==> src/rtl/id_ex_stage.sv <==
// id_ex_stage: decode-to-execute pipeline register for the 16-bit core.
// Latches the decoded instruction, detects hazards, stalls decode and
// injects NOP bubbles, and resolves ALU operands by forwarding.
// Optional feature macro: ID_EX_FWD_EN (EX/MEM and MEM/WB forwarding).
// Without it the stage interlocks until the producer reaches writeback.
module id_ex_stage #(
  parameter int unsigned OPERAND_WIDTH = 16,
  parameter int unsigned REG_ADDR_W    = 3,
  parameter int unsigned STALL_CNT_W   = 16
) (
  input  logic                     clk,
  input  logic                     rst_n,
  input  logic                     id_valid,
  input  logic [4:0]               id_opcode,
  input  logic [1:0]               id_funct,
  input  logic [REG_ADDR_W-1:0]    id_rs,
  input  logic [REG_ADDR_W-1:0]    id_rt,
  input  logic [REG_ADDR_W-1:0]    id_rd,
  input  logic                     id_rs_used,
  input  logic                     id_use_imm,
  input  logic [OPERAND_WIDTH-1:0] id_rs_data,
  input  logic [OPERAND_WIDTH-1:0] id_rt_data,
  input  logic [OPERAND_WIDTH-1:0] id_imm,
  input  logic                     id_reg_write,
  input  logic                     id_mem_read,
  input  logic                     flush,
  input  logic                     exmem_reg_write,
  input  logic [REG_ADDR_W-1:0]    exmem_rd,
  input  logic [OPERAND_WIDTH-1:0] exmem_result,
  input  logic                     memwb_reg_write,
  input  logic [REG_ADDR_W-1:0]    memwb_rd,
  input  logic [OPERAND_WIDTH-1:0] memwb_result,
  output logic                     id_stall,
  output logic                     ex_valid,
  output logic [4:0]               ex_opcode,
  output logic [1:0]               ex_funct,
  output logic [OPERAND_WIDTH-1:0] ex_ain,
  output logic [OPERAND_WIDTH-1:0] ex_bin,
  output logic [REG_ADDR_W-1:0]    ex_rd,
  output logic                     ex_reg_write,
  output logic                     ex_mem_read,
  output logic [STALL_CNT_W-1:0]   stall_count
);

  logic [REG_ADDR_W-1:0]    rs_q, rt_q;
  logic [OPERAND_WIDTH-1:0] rs_data_q, rt_data_q, imm_q;
  logic                     use_imm_q, rs_used_q;
  logic                     hazard;
  logic                     rs_rd, rt_rd;

  // Which sources the decode-slot instruction actually reads.
  assign rs_rd = id_rs_used;
  assign rt_rd = !id_use_imm;

  // Hazard detection; a flush discards the instruction so it never stalls.
  always_comb begin
    hazard = 1'b0;
`ifdef ID_EX_FWD_EN
    hazard = id_valid && ex_valid && ex_mem_read &&
             ((rs_rd && (ex_rd == id_rs)) || (rt_rd && (ex_rd == id_rt)));
`else
    if (id_valid) begin
      if (ex_valid && ex_reg_write &&
          ((rs_rd && (ex_rd == id_rs)) || (rt_rd && (ex_rd == id_rt))))
        hazard = 1'b1;
      if (exmem_reg_write &&
          ((rs_rd && (exmem_rd == id_rs)) || (rt_rd && (exmem_rd == id_rt))))
        hazard = 1'b1;
    end
`endif
    id_stall = hazard && !flush;
  end

  // ID/EX register: bubble on flush/stall, decode slot when valid, else bubble.
  always_ff @(posedge clk or negedge rst_n) begin
    if (!rst_n) begin
      ex_valid     <= 1'b0;
      ex_opcode    <= '0;
      ex_funct     <= '0;
      ex_rd        <= '0;
      ex_reg_write <= 1'b0;
      ex_mem_read  <= 1'b0;
      rs_q         <= '0;
      rt_q         <= '0;
      rs_data_q    <= '0;
      rt_data_q    <= '0;
      imm_q        <= '0;
      use_imm_q    <= 1'b0;
      rs_used_q    <= 1'b0;
    end else if (flush || id_stall || !id_valid) begin
      ex_valid     <= 1'b0;
      ex_opcode    <= '0;
      ex_funct     <= '0;
      ex_rd        <= '0;
      ex_reg_write <= 1'b0;
      ex_mem_read  <= 1'b0;
      rs_q         <= '0;
      rt_q         <= '0;
      rs_data_q    <= '0;
      rt_data_q    <= '0;
      imm_q        <= '0;
      use_imm_q    <= 1'b0;
      rs_used_q    <= 1'b0;
    end else begin
      ex_valid     <= 1'b1;
      ex_opcode    <= id_opcode;
      ex_funct     <= id_funct;
      ex_rd        <= id_rd;
      ex_reg_write <= id_reg_write;
      ex_mem_read  <= id_mem_read;
      rs_q         <= id_rs;
      rt_q         <= id_rt;
      rs_data_q    <= id_rs_data;
      rt_data_q    <= id_rt_data;
      imm_q        <= id_imm;
      use_imm_q    <= id_use_imm;
      rs_used_q    <= id_rs_used;
    end
  end

  // Saturating stall-cycle counter.
  always_ff @(posedge clk or negedge rst_n) begin
    if (!rst_n)
      stall_count <= '0;
    else if (id_stall && (stall_count != '1))
      stall_count <= stall_count + STALL_CNT_W'(1);
  end

`ifdef ID_EX_FWD_EN
  logic [OPERAND_WIDTH-1:0] rs_fwd, rt_fwd;

  // Operand forwarding, EX/MEM over MEM/WB; gated by ex_valid so a bubble
  // with rt index 0 never picks up a producer writing R0.
  always_comb begin
    rs_fwd = rs_data_q;
    rt_fwd = rt_data_q;
    if (ex_valid && rs_used_q) begin
      if (exmem_reg_write && (exmem_rd == rs_q))
        rs_fwd = exmem_result;
      else if (memwb_reg_write && (memwb_rd == rs_q))
        rs_fwd = memwb_result;
    end
    if (ex_valid && !use_imm_q) begin
      if (exmem_reg_write && (exmem_rd == rt_q))
        rt_fwd = exmem_result;
      else if (memwb_reg_write && (memwb_rd == rt_q))
        rt_fwd = memwb_result;
    end
    ex_ain = rs_fwd;
    ex_bin = use_imm_q ? imm_q : rt_fwd;
  end
`else
  logic unused_nofwd;
  assign unused_nofwd = ^{exmem_result, memwb_reg_write, memwb_rd, memwb_result,
                          rs_q, rt_q, rs_used_q};

  // Operands straight from the latched register-file reads or immediate.
  always_comb begin
    ex_ain = rs_data_q;
    ex_bin = use_imm_q ? imm_q : rt_data_q;
  end
`endif

endmodule
==> config.mk <==
export PLATFORM = asap7
export DESIGN_NAME = id_ex_stage
export DESIGN_NICKNAME = d
export VERILOG_FILES = /design/src/rtl/id_ex_stage.sv
export SDC_FILE = /design/constraint.sdc
export NUM_CORES = 1
export LEC_CHECK = 0
export ABC_AREA = 1
export BUFFER_PORTS_ARGS = -buffer_cell BUFx2_ASAP7_75t_R
export CORE_MARGIN = 1.2
export CORE_UTILIZATION = 30
export CORNER = WC
export DETAILED_ROUTE_END_ITERATION = 8
export MAX_ROUTING_LAYER = M5
export PLACE_DENSITY = 0.63
export RECOVER_POWER = 100
export SYNTH_ARGS = -nofsm -noshare
export SYNTH_HDL_FRONTEND = slang
export SYNTH_SLANG_ARGS = --single-unit
==> constraint.sdc <==
# times in ps, capacitances in fF
create_clock -name clk -period 530 [get_ports clk]
set_input_delay 0 -clock clk [delete_from_list [all_inputs] [get_ports clk]]
set_output_delay 0 -clock clk [all_outputs]
set_load 0.5 [all_outputs]
# Word-level counts from Yosys, hierarchy flattened
# Cells that the tools add are included.
[op_classes]
addsub = 1
n_eq_ne = 5
mux = 14
reduce_logical = 16
[ops]
columns = ["op", "n"]
rows = [
  ["16-bit 2-to-1 mux", 4],
  ["16-bit by 1-bit adder with 16-bit output (second input constant)", 1],
  ["16-bit inequality test (second input constant)", 1],
  ["3-bit equality test", 4],
  ["1-bit logical AND", 9],
  ["1-bit 2-to-1 mux", 7],
  ["5-bit 2-to-1 mux", 1],
  ["1-bit logical OR", 4],
  ["1-bit zero test", 3],
  ["3-bit 2-to-1 mux", 1],
  ["2-bit 2-to-1 mux", 1],
]
[word_totals]
regBits = 78
inputBits = 112
word_cells = 47

# Depth between registers and ports, before layout
# Gate-level depths: netlist (run 1).
[logic_depth]
ltp_word = 11
depth_mapped = 10
ltp_nobuf = 8

# Worst setup path after synthesis (run 1)
# Ideal clock, no wire load.
[synth_path]
path_kind = "register to register"
start = "register stall_count[0]"
end = "register stall_count[6]"
setup_ps = 36.5
t_arrival_ps = 400.9
required_ps = 493.5
path_slack_ps = 92.6
stages_incl_launch_ff = 10
path_buffers = 1
synth_period_minus_slack_ps = 437.4
cell_sequence = "DFFASRHQNx1 NOR2x2 NAND2x2 NOR2x2 NAND3x2 NOR3x2 INVx4 NAND2x2 BUFx12f OAI21x1"
[synth_between]
elab_chain_cells = 2
elab_cells_between_ends = 3
classes_between = "add/sub: 1; eq/ne: 1; reduce/logical: 1"
[synth_rtl]
columns = ["element", "line", "rtl"]
rows = [
  ["from (decl)", "42", "output logic [STALL_CNT_W-1:0] stall_count"],
  ["from (signal assigned)", "126", "stall_count <= stall_count + STALL_CNT_W'(1);"],
  ["parallel branches: the longest is 2 deep, another holds 16-bit by 1-bit adder with 16-bit output", "-", ""],
]
# Several ways; the timed one is not identified.
# A chain may end at the register's enable or synchronous reset.

# Worst setup path in the final report (run 1)
[layout_path]
start = "register stall_count[0]"
end = "register stall_count[13]"
# The elaborated chain is that of the path after synthesis.

==> results of run 1 <==
[what timing repair did]
item / 4_1_cts / 5_1_grt
endpoints found under the hold margin: 95 / 18
hold buffers: 145 / 47
resized for setup: 0 / 0
[worst max-delay path by stage]
stage               slack [ps]                           to  cells after the start
global route                 4           imm_q[6]$_DFF_PN0_                      8
finish                      21  stall_count[13]$_DFFE_PN0P_                      8
detailed placement          57       ex_opcode[4]$_DFF_PN0_                      7
global placement            64       ex_opcode[4]$_DFF_PN0_                      7
CTS                         27      rt_data_q[14]$_DFF_PN0_                      8
floorplan                   93   stall_count[6]$_DFFE_PN0P_                      9
[power breakdown]
part	switching (mW)	internal (mW)	total, mW
Sequential	0.00499	0.0933	0.0985
Combinational	0.0303	0.0399	0.0710
Clock	0.0482	0.0384	0.0866
Total	0.0834	0.172	0.256
[cells by family after synthesis]
group | Yosys count
AOI/OAI and AO/OA | 59
buffers and inverters | 88
xor gates and xnor gates | 33
DFF | 78
other | 1
and+or+nand+nor | 130
[metal layers]
layer	part of all wire [%]	up-vias	routed length [um]	global-route usage, %
M7	0	-	0	-
M6	0	0	0	-
M5	5.4	0	74	2.14
M4	10	79	142	3.83
M3	50	254	690	13.6
M2	34	2462	463	12.1
M1	-	1876	-	-
[per-stage QoR]
step	area, um2	hold WS, ps	worst slack, ps
finish	89.2	6.14	20.6
global route	89.2	0.300	3.63
CTS	85.9	-73.7	26.8
detailed placement	73.7	31.8	57.2
global placement	73.7	32.7	64.2
floorplan	61.6	-28.2	92.6
[flip-flops by register name, indices dropped and copies added, names as in the netlist]
name,cells
ex_rd,3
ex_opcode,5
use_imm_q,1
stall_count,16
ex_valid,1
ex_funct,2
ex_ain,16
rt_data_q,16
ex_reg_write,1
imm_q,16
ex_mem_read,1
[synth_stat cells, types with 4 or more instances]
master	count	area [um2]
AOI21x1	7	0.816
XNOR2x2	11	1.76
OAI21x1	33	3.85
NOR2x1	39	3.41
AND2x2	65	5.69
NAND2x1	15	1.31
INVx1	71	3.11
XOR2x1	4	0.700
DFFASRHQNx1	78	29.6
BUFx2	9	0.656
XOR2x2	18	2.89
AO21x1	19	1.66
[worst max-delay path, cell delays in order, from the launching register on]
cell and delay, ps:
DFFASRHQNx1 129, NOR2x2 35, NAND2x2 28, NOR2x1 56
NAND3x2 40, NOR3x2 29, BUFx2 90, NOR2x1 47
AOI21x1 23
[cell type report]
cell class,count,area [um2],area share [%]
Inverter,73,3.24,3.63
Sequential cell,78,29.6,33.2
Tap cell,102,2.97,3.34
Timing Repair Buffer,336,24.5,27.5
Multi-Input combinational cell,222,23.8,26.7
Clock buffer,11,1.30,1.46
Tie cell,78,3.41,3.83
Clock inverter,4,0.365,0.409
==> results by group, run 1 <==
Worst setup path
  • Setup slack, reg-to-reg: 21 ps
  • Endpoint class of the critical path: register
  • Data required time at the worst endpoint: 594 ps
  • Critical path class: reg -> reg
  • WP data arrival: roughly 570 ps
  • Critical path fanouts, max: 15
  • Category of the worst setup path launch point: register
  • Startpoint of the most critical register-to-register path: stall_count[0]$_DFFE_PN0P_
  • Capturing point of the worst reg2reg path: stall_count[13]$_DFFE_PN0P_
  • Worst Reg-to-Reg Cells: 8
  • Source of the critical timing path: stall_count[0]$_DFFE_PN0P_

Route
  • Number of violations reported at the end of detailed-routing iteration 0: 65
  • Routed Antenna Nets: 0
  • Total via count after detailed routing: 4,671
  • Detailed-route wire length: 1370 um
  • # DRC: 0
  • Wire length per cell after detailed routing: 1.52 um
  • Drt first pass iters: 2
  • Via/cell ratio: 5.17

Floorplan
  • Area of the die: 267 um2
  • Ports placed on the boundary: 174
  • Total core area: 191 um2
  • Die boundary height: 16.3 um
  • Width of the die: 16.3 um
  • Row count: 51
  • Initial standard-cell utilization of the core: a little under a third

Placed design
  • RD Place Congestion: approximately 0.58
  • Inst Count DP: around 700
  • Total half-perimeter wirelength after legalization and detailed placement: 967 um
  • IO buf count: 137

Synthesis
  • Count of different cell masters after synthesis: 25
  • Combinational family with the most area after synthesis: simple AND/OR/NAND/NOR gates
  • Count of warnings emitted by yosys: 1
  • Area share of xor/xnor cells in the synthesized design: a little under a tenth
  • Seq/Total Area, Yosys: 50.8%
  • Netlist area before placement: 58.2 um2
  • Mean area per synthesized cell: 0.150 um2
  • Dominant synthesized flop cell: DFFASRHQNx1
  • Seq cells post-synth: 78
  • Post-synthesis compound-gate area fraction: 10.9%
  • Simple logic cell fraction of the synthesized area: roughly a fifth
  • Adder-cell area share of the yosys netlist: 0%
  • Synth async-reset ratio: 100%
  • Gate count of the mapped netlist: 389

CTS
  • Clock tree root driver cell: BUFx4
  • CTS sink count: 78
  • CTS H-tree lvls: 3
  • Clock transition at the registers of the reported paths: a little under 40 ps
  • Post-CTS Repair Setup Buffers: 0
  • Clock latency of the later-clocked register in the worst-skew pair: 93 ps
  • Maximum number of buffers from clock root to sink: 2
  • TritonCTS Buffers: 9
  • Clock tree from TritonCTS: built

Timing
  • Max frequency: about 2000 MHz
  • Count of pins over their slew limit: 0
  • Post-route clock period utilization: about 96%
  • Post-Route Skew: between 6 and 7 ps
  • Setup repair after global routing missed its margin: no
  • Final Hold Fails: 0
  • Slew @ Worst Pin: 319 ps
  • Worst relative slew slack: 0.423%
  • Setup TNS: 0 ps
  • Total setup violations reported at the end of the flow: 0
  • Final critical delay including setup and external delays: 509 ps

Cells and area
  • Count of filler cells inserted in the layout: 990
  • Leading cell types in the layout, fill and taps excluded: 334 x BUFx2, 78 x DFFASRHQNx1, 78 x TIEHIx1
  • Cell Count, Final, Fillers Out: 904
  • Fraction of final layout cells sized beyond drive strength 1: 56.5%
  • Final core occ: 46.7%
  • Net count reported at finish: slightly above 900
  • Commonest non-fill, non-tap cell in the layout: BUFx2
  • Layout area overhead: 53.2%
  • Antenna diode count: 0

Worst hold path
  • Worst min-delay path endpoint: rt_data_q[9]$_DFF_PN0_
  • Type of the tightest min-delay check: in -> reg
  • Worst hold path stage count: 5
  • Hold path startpoint: id_rt_data[9]

Status
  • Run status: finished clean

Power and ir drop
  • Power density normalized to cell area: 2870 nW/um2
  • Final Power: 0.256 mW
  • Static Leak: 997 nW
  • Worst IR Drop VDD: 1290 uV

Flow run
  • Max-capacitance violation count: 0

Global routing
  • Vias in the first global route: 4,792
  • Largest net degree at the start of global routing: 48
  • GR Util All Layers: about 8.4%
  • First-pass GRT wire length: between 2000 and 2500 um
  • Total congestion overflow: 0
Power figures use the tool's default switching activity.
==> run 2, diff against run 1 <==
--- a/config.mk
+++ b/config.mk
@@ -14,6 +14,8 @@
 export MAX_ROUTING_LAYER = M5
 export PLACE_DENSITY = 0.63
 export RECOVER_POWER = 100
+export REMOVE_ABC_BUFFERS = 1
+export SKIP_LAST_GASP = 1
 export SYNTH_ARGS = -nofsm -noshare
 export SYNTH_HDL_FRONTEND = slang
 export SYNTH_SLANG_ARGS = --single-unit
==> run 2 against run 1 <==
The flow now finishes with violations (max-slew violations). Die area did not move. Critical path depth did not move. Design area rose by 2.0%. Clock skew rose by 1.3 ps. Clock-buffer cell count fell by 1. Utilization rose by 0.93 points. Via count rose by 1.4%. Routed wire length rose by 0.88%. Largest cell class unchanged. Largest power group unchanged.
==> results by group, run 2 (synthesized netlist as in run 1, its figures left out) <==
Status
  • Run status: finished, violations left (was finished clean)
  • Violations in the final reports: max-slew violations

Timing
  • Final critical delay including setup and external delays: 513 ps (was 509 ps)
  • Max frequency: 1950 MHz (was 1960 MHz)
  • Count of pins over their slew limit: 51 (was 0)
  • Post-Route Skew: 7.63 ps (was 6.30 ps)
  • Final Hold Fails: 0 (unchanged)
  • Post-route clock period utilization: 96.9% (was 96.1%)
  • Setup repair after global routing missed its margin: no (unchanged)
  • Worst relative slew slack: -9.36% (was 0.423%)
  • Slew @ Worst Pin: 350 ps (was 319 ps)
  • Total setup violations reported at the end of the flow: 0 (unchanged)
  • Setup TNS: 0 ps (unchanged)

Route
  • # DRC: 0 (unchanged)
  • Drt first pass iters: 4 (was 2)
  • Routed Antenna Nets: 0 (unchanged)
  • Number of violations reported at the end of detailed-routing iteration 0: 45 (was 65)
  • Via/cell ratio: 5.09 (was 5.17)
  • Detailed-route wire length: 1380 um (was 1370 um)
  • Wire length per cell after detailed routing: 1.49 um (was 1.52 um)
  • Total via count after detailed routing: 4,735 (was 4,671)

Flow run
  • Max-capacitance violation count: 0 (unchanged)

CTS
  • Clock tree from TritonCTS: built (unchanged)
  • PostCTS Resize Cnt: 0 (unchanged)
  • Maximum number of buffers from clock root to sink: 2 (unchanged)
  • TritonCTS Buffers: 9 (unchanged)
  • CTS H-tree lvls: 3 (unchanged)
  • Clock tree root driver cell: BUFx4 (unchanged)
  • Clock transition at the registers of the reported paths: 39 ps (about the same)
  • CTS sink count: 78 (unchanged)
  • Clock latency of the later-clocked register in the worst-skew pair: 95 ps (was 93 ps)

Cells and area
  • Count of filler cells inserted in the layout: 954 (was 990)
  • Net count reported at finish: 935 (was 910)
  • Antenna diode count: 0 (unchanged)
  • Area of the multi-input gates: 23.8 um2 (unchanged)
  • Commonest non-fill, non-tap cell in the layout: BUFx2 (unchanged)
  • Post-route cell area: 90.9 um2 (was 89.2 um2)
  • Fraction of final layout cells sized beyond drive strength 1: 57.9% (was 56.5%)
  • Leading cell types in the layout, fill and taps excluded: 360 x BUFx2, 78 x DFFASRHQNx1, 78 x TIEHIx1 (was 334 x BUFx2, 78 x DFFASRHQNx1, 78 x TIEHIx1)
  • Final core occ: 47.6% (was 46.7%)
  • Register Area: 29.6 um2 (unchanged)
  • Layout area overhead: 56.3% (was 53.2%)

Placed design
  • Placement Cell Area: 73.6 um2 (was 73.7 um2)
  • RD Place Congestion: 0.561 (was 0.578)
  • Total half-perimeter wirelength after legalization and detailed placement: 929 um (was 967 um)
  • IO buf count: 137 (unchanged)

Floorplan
  • Initial standard-cell utilization of the core: 30.4% (unchanged)
  • Row count: 51 (unchanged)
  • Total core area: 191 um2 (unchanged)
  • Area of the die: 267 um2 (unchanged)
  • Die boundary height: 16.3 um (unchanged)
  • Ports placed on the boundary: 174 (unchanged)
  • Width of the die: 16.3 um (unchanged)

Global routing
  • M2 Use GR: 11.2% (was 12.1%)
  • Top Usage Layer GRT: M3 (unchanged)
  • GR Util All Layers: 8.21% (was 8.44%)
  • Total congestion overflow: 0 (unchanged)
  • M3 capacity usage during global routing: 13.5% (was 13.6%)
  • Largest net degree at the start of global routing: 63 (was 48)
  • M4 track demand over resource: 3.69% (was 3.83%)
  • Vias in the first global route: 4,731 (was 4,792)
  • First-pass GRT wire length: 2150 um (was 2210 um)

Worst setup path
  • Worst Reg-to-Reg Cells: 8 (unchanged)
  • CP Capture Point: imm_q[1]$_DFF_PN0_ (was stall_count[13]$_DFFE_PN0P_)
  • Source of the critical timing path: ex_rd[2]$_DFF_PN0_ (was stall_count[0]$_DFFE_PN0P_)
  • Critical path class: reg -> reg (unchanged)
  • WP data arrival: 580 ps (was 574 ps)
  • Category of the worst setup path launch point: register (unchanged)
  • Data required time at the worst endpoint: 597 ps (was 594 ps)
  • Critical path fanouts, max: 62 (was 15)
  • Setup slack, reg-to-reg: 17 ps (was 21 ps)
  • Startpoint of the most critical register-to-register path: ex_rd[2]$_DFF_PN0_ (was stall_count[0]$_DFFE_PN0P_)
  • Capturing point of the worst reg2reg path: imm_q[1]$_DFF_PN0_ (was stall_count[13]$_DFFE_PN0P_)
  • Endpoint class of the critical path: register (unchanged)

Power and ir drop
  • Static Leak: 1020 nW (was 997 nW)
  • Power density normalized to cell area: 2800 nW/um2 (was 2870 nW/um2)
  • Worst IR Drop VDD: 1320 uV (was 1290 uV)

Worst hold path
  • Type of the tightest min-delay check: in -> reg (unchanged)
[run 2: what timing repair did]
item                       CTS  global route
hold endpoints to repair   115            88
setup endpoints to repair    0            19
setup buffers                0             5
hold buffers               144            70
[run 2: metrics by stage]
step	instances	total power [mW]	hold slack, ps	worst slack, ps
global placement	695	0.154	34.5	57.4
global route	930	0.266	0.113	5.52
finish	930	0.254	6.72	16.6
CTS	855	0.250	-73.8	27.9
detailed placement	695	0.155	34.8	54.7
floorplan	451	0.133	-28.2	36.3
[run 2: worst max-delay path, cell delays in order, from the launching register on]
cell and delay, ps:
DFFASRHQNx1 130, XOR2x1 57, NAND2x1 24, NOR2x1 22, OAI21x1 27, AND3x2 47
BUFx6f 45, AND2x2 60, BUFx2 27
[run 2: layout make-up]
cell class                      count  share of cell area (%)
Sequential cell                    78                    32.5
Timing Repair Buffer              361                    29.0
Multi-Input combinational cell    222                    26.2
Tie cell                           78                    3.75
Inverter                           73                    3.56
Tap cell                          102                    3.27
Clock buffer                       10                    1.09
Clock inverter                      6                   0.625
[run 2: report_power, final]
| group | switching, mW | leakage, nW | internal, mW | total (mW) |
|---|---|---|---|---|
| logic | 0.0311 | 843 | 0.0419 | 0.0738 |
| clock network | 0.0520 | 25.3 | 0.0306 | 0.0826 |
| registers | 0.00465 | 152 | 0.0932 | 0.0980 |
| total | 0.0877 | 1020 | 0.166 | 0.254 |
[run 2: per-layer routing]
metal  routed length, um  vias up
M1                     -     1927
M7                     0        -
M5                    71        0
M4                   142       87
M3                   722      253
M6                     0        0
M2                   446     2468
[run 2: how the worst min path moves through the flow]
| stage | cells past startpoint | from | to |
|---|---|---|---|
| 5_1_grt | 5 | id_rt_data[15] | rt_data_q[15]$_DFF_PN0_ |
| 6_report | 5 | id_rt_data[3] | rt_data_q[3]$_DFF_PN0_ |
| 3_5_place_dp | 2 | id_rs_data[3] | ex_ain[3]$_DFF_PN0_ |
| 2_1_floorplan | 0 | rst_n | ex_ain[0]$_DFF_PN0_ |
| 3_3_place_gp | 2 | id_rs_data[6] | ex_ain[6]$_DFF_PN0_ |
| 4_1_cts | 2 | id_rt_data[14] | rt_data_q[14]$_DFF_PN0_ |
==> run 3, diff against run 2 <==
--- a/config.mk
+++ b/config.mk
@@ -7,7 +7,7 @@
 export LEC_CHECK = 0
 export ABC_AREA = 1
 export BUFFER_PORTS_ARGS = -buffer_cell BUFx2_ASAP7_75t_R
-export CORE_MARGIN = 1.2
+export CORE_MARGIN = 1.5
 export CORE_UTILIZATION = 30
 export CORNER = WC
 export DETAILED_ROUTE_END_ITERATION = 8
==> run 3 against run 2 <==
The run now ends clean. Clock skew shrank 0.56 ps. Power grew 5.7%. Clock power grew 15%.
==> results by group, run 3 (synthesized netlist as in run 1, its figures left out) <==
Route
  • Total via count after detailed routing: 4,857 (was 4,735)
  • Detailed-route wire length: 1430 um (was 1380 um)
  • Wire length per cell after detailed routing: 1.50 um (was 1.49 um)
  • Routed Antenna Nets: 0 (unchanged)
  • Via/cell ratio: 5.10 (was 5.09)
  • Drt first pass iters: 3 (was 4)
  • # DRC: 0 (unchanged)
  • Number of violations reported at the end of detailed-routing iteration 0: 45 (unchanged)

CTS
  • Clock tree root driver cell: BUFx4 (unchanged)
  • PostCTS Resize Cnt: 0 (unchanged)
  • Clock transition at the registers of the reported paths: 43 ps (was 39 ps)
  • CTS sink count: 78 (unchanged)
  • Clock latency of the later-clocked register in the worst-skew pair: 96 ps (was 95 ps)
  • Clock tree from TritonCTS: built (unchanged)
  • CTS H-tree lvls: 3 (unchanged)
  • TritonCTS Buffers: 9 (unchanged)
  • Maximum number of buffers from clock root to sink: 2 (unchanged)

Status
  • Run status: finished clean (was finished, violations left)

Floorplan
  • Ports placed on the boundary: 174 (unchanged)
  • Row count: 51 (unchanged)
  • Initial standard-cell utilization of the core: 30.4% (unchanged)
  • Die boundary height: 16.9 um (was 16.3 um)
  • Total core area: 191 um2 (unchanged)
  • Width of the die: 16.9 um (was 16.3 um)
  • Area of the die: 287 um2 (was 267 um2)

Timing
  • Worst relative slew slack: 6.03% (was -9.36%)
  • Max frequency: 1960 MHz (was 1950 MHz)
  • Setup repair after global routing missed its margin: no (unchanged)
  • Count of pins over their slew limit: 0 (was 51)
  • Final critical delay including setup and external delays: 511 ps (was 513 ps)
  • Post-route clock period utilization: 96.5% (was 96.9%)
  • Hold WS: 5.29 ps (was 6.72 ps)
  • Slew @ Worst Pin: 301 ps (was 350 ps)
  • Post-Route Skew: 7.07 ps (was 7.63 ps)
  • Setup TNS: 0 ps (unchanged)
  • Final Hold Fails: 0 (unchanged)
  • Total setup violations reported at the end of the flow: 0 (unchanged)

Worst setup path
  • WP data arrival: 579 ps (was 580 ps)
  • Endpoint class of the critical path: register (unchanged)
  • Critical path class: reg -> reg (unchanged)
  • Data required time at the worst endpoint: 598 ps (was 597 ps)
  • Critical path fanouts, max: 62 (unchanged)
  • Category of the worst setup path launch point: register (unchanged)

Placed design
  • RD Place Congestion: 0.593 (was 0.561)
  • IO buf count: 137 (unchanged)
  • Inst Count DP: 696 (was 695)
  • Total half-perimeter wirelength after legalization and detailed placement: 964 um (was 929 um)
  • Placement Cell Area: 73.6 um2 (about the same)

Power and ir drop
  • Worst IR Drop VDD: 1180 uV (was 1320 uV)
  • Power density normalized to cell area: 2870 nW/um2 (was 2800 nW/um2)
  • Static Leak: 1050 nW (was 1020 nW)

Cells and area
  • Layout area overhead: 61.2% (was 56.3%)
  • Count of filler cells inserted in the layout: 878 (was 954)
  • Cell Count, Final, Fillers Out: 953 (was 930)
  • Net count reported at finish: 958 (was 935)
  • Leading cell types in the layout, fill and taps excluded: 382 x BUFx2, 78 x DFFASRHQNx1, 78 x TIEHIx1 (was 360 x BUFx2, 78 x DFFASRHQNx1, 78 x TIEHIx1)
  • Area of the multi-input gates: 23.8 um2 (about the same)
  • Post-route cell area: 93.8 um2 (was 90.9 um2)
  • Commonest non-fill, non-tap cell in the layout: BUFx2 (unchanged)
  • Register Area: 29.6 um2 (unchanged)
  • Fraction of final layout cells sized beyond drive strength 1: 59.1% (was 57.9%)
  • Antenna diode count: 0 (unchanged)

Global routing
  • Largest net degree at the start of global routing: 63 (unchanged)
  • First-pass GRT wire length: 2160 um (was 2150 um)
  • Vias in the first global route: 4,584 (was 4,731)
  • Total congestion overflow: 0 (unchanged)
  • GR Util All Layers: 7.72% (was 8.21%)

Flow run
  • Max-capacitance violation count: 0 (unchanged)

Worst hold path
  • Type of the tightest min-delay check: in -> reg (unchanged)
==> run 3: changes by cell type in the layout (fill, tap and decap cells not counted), sizes merged <==
| cell | previous run | this run |
|---|---|---|
| CKINVDC | 0 | 4 |
| BUF | 371 | 394 |
| INV | 79 | 75 |
==> run 3: worst max-delay path, cell delays in order (launching register included) <==
cell and delay [ps]:
DFFASRHQNx1 133, XOR2x1 58, NAND2x1 25, NOR2x1 22
OAI21x1 27, AND3x2 48, BUFx6f 49, AND2x2 57
BUFx2 27
==> run 3: what timing repair did <==
action | 4_1_cts | 5_1_grt
hold endpoints to repair | 109 | 99
setup buffers | 0 | 2
hold buffers | 144 | 95
setup endpoints to repair | 0 | 7
==> run 3: report_power, final <==
part	total [mW]	switching [mW]	internal (mW)
Clock	0.0948	0.0571	0.0377
Combinational	0.0761	0.0317	0.0436
Sequential	0.0982	0.00488	0.0931
Total	0.269	0.0936	0.174
==> run 3: per-layer routing <==
metal	wire length [um]	vias to the layer above	GRT usage (%)
M2	465	2546	11.1
M1	-	1973	-
M6	0	0	-
M7	0	-	-
M4	159	82	3.47
M5	93	0	2.70
M3	714	256	11.9
==> run 3: area by class of cell <==
cell class	instances	area share [%]
inverter	73	3.45
clock inverter	6	1.66
clock buffer	10	1.20
tie	78	3.64
multi-input combinational	222	25.4
timing repair buffer	384	29.9
sequential	78	31.5
tap	102	3.17
==> run 3: final timing paths <==
path / startpoint / to / slack [ps] / depth (start not counted)
max: ex_rd[2]$_DFF_PN0_ / imm_q[13]$_DFF_PN0_ / 19 / 8
min: id_imm[10] / imm_q[10]$_DFF_PN0_ / 5 / 5
max reg2reg: ex_rd[2]$_DFF_PN0_ / imm_q[13]$_DFF_PN0_ / 19 / 8
min reg2reg: stall_count[11]$_DFFE_PN0P_ / stall_count[11]$_DFFE_PN0P_ / 104 / 3
max in group asynchronous: rst_n / imm_q[3]$_DFF_PN0_ / 389 / 5
min in group asynchronous: rst_n / ex_opcode[4]$_DFF_PN0_ / 10 / 5
==> run 3: metrics by stage <==
stage                     worst slack (ps)  utilization, %  total power [mW]
after global routing                  4.00            49.1             0.281
after floorplan                       36.3               -             0.133
after detailed placement              59.4            38.5             0.155
final                                 18.8            49.1             0.269
after global placement                63.8            38.5             0.154
after CTS                             30.1            45.4             0.262
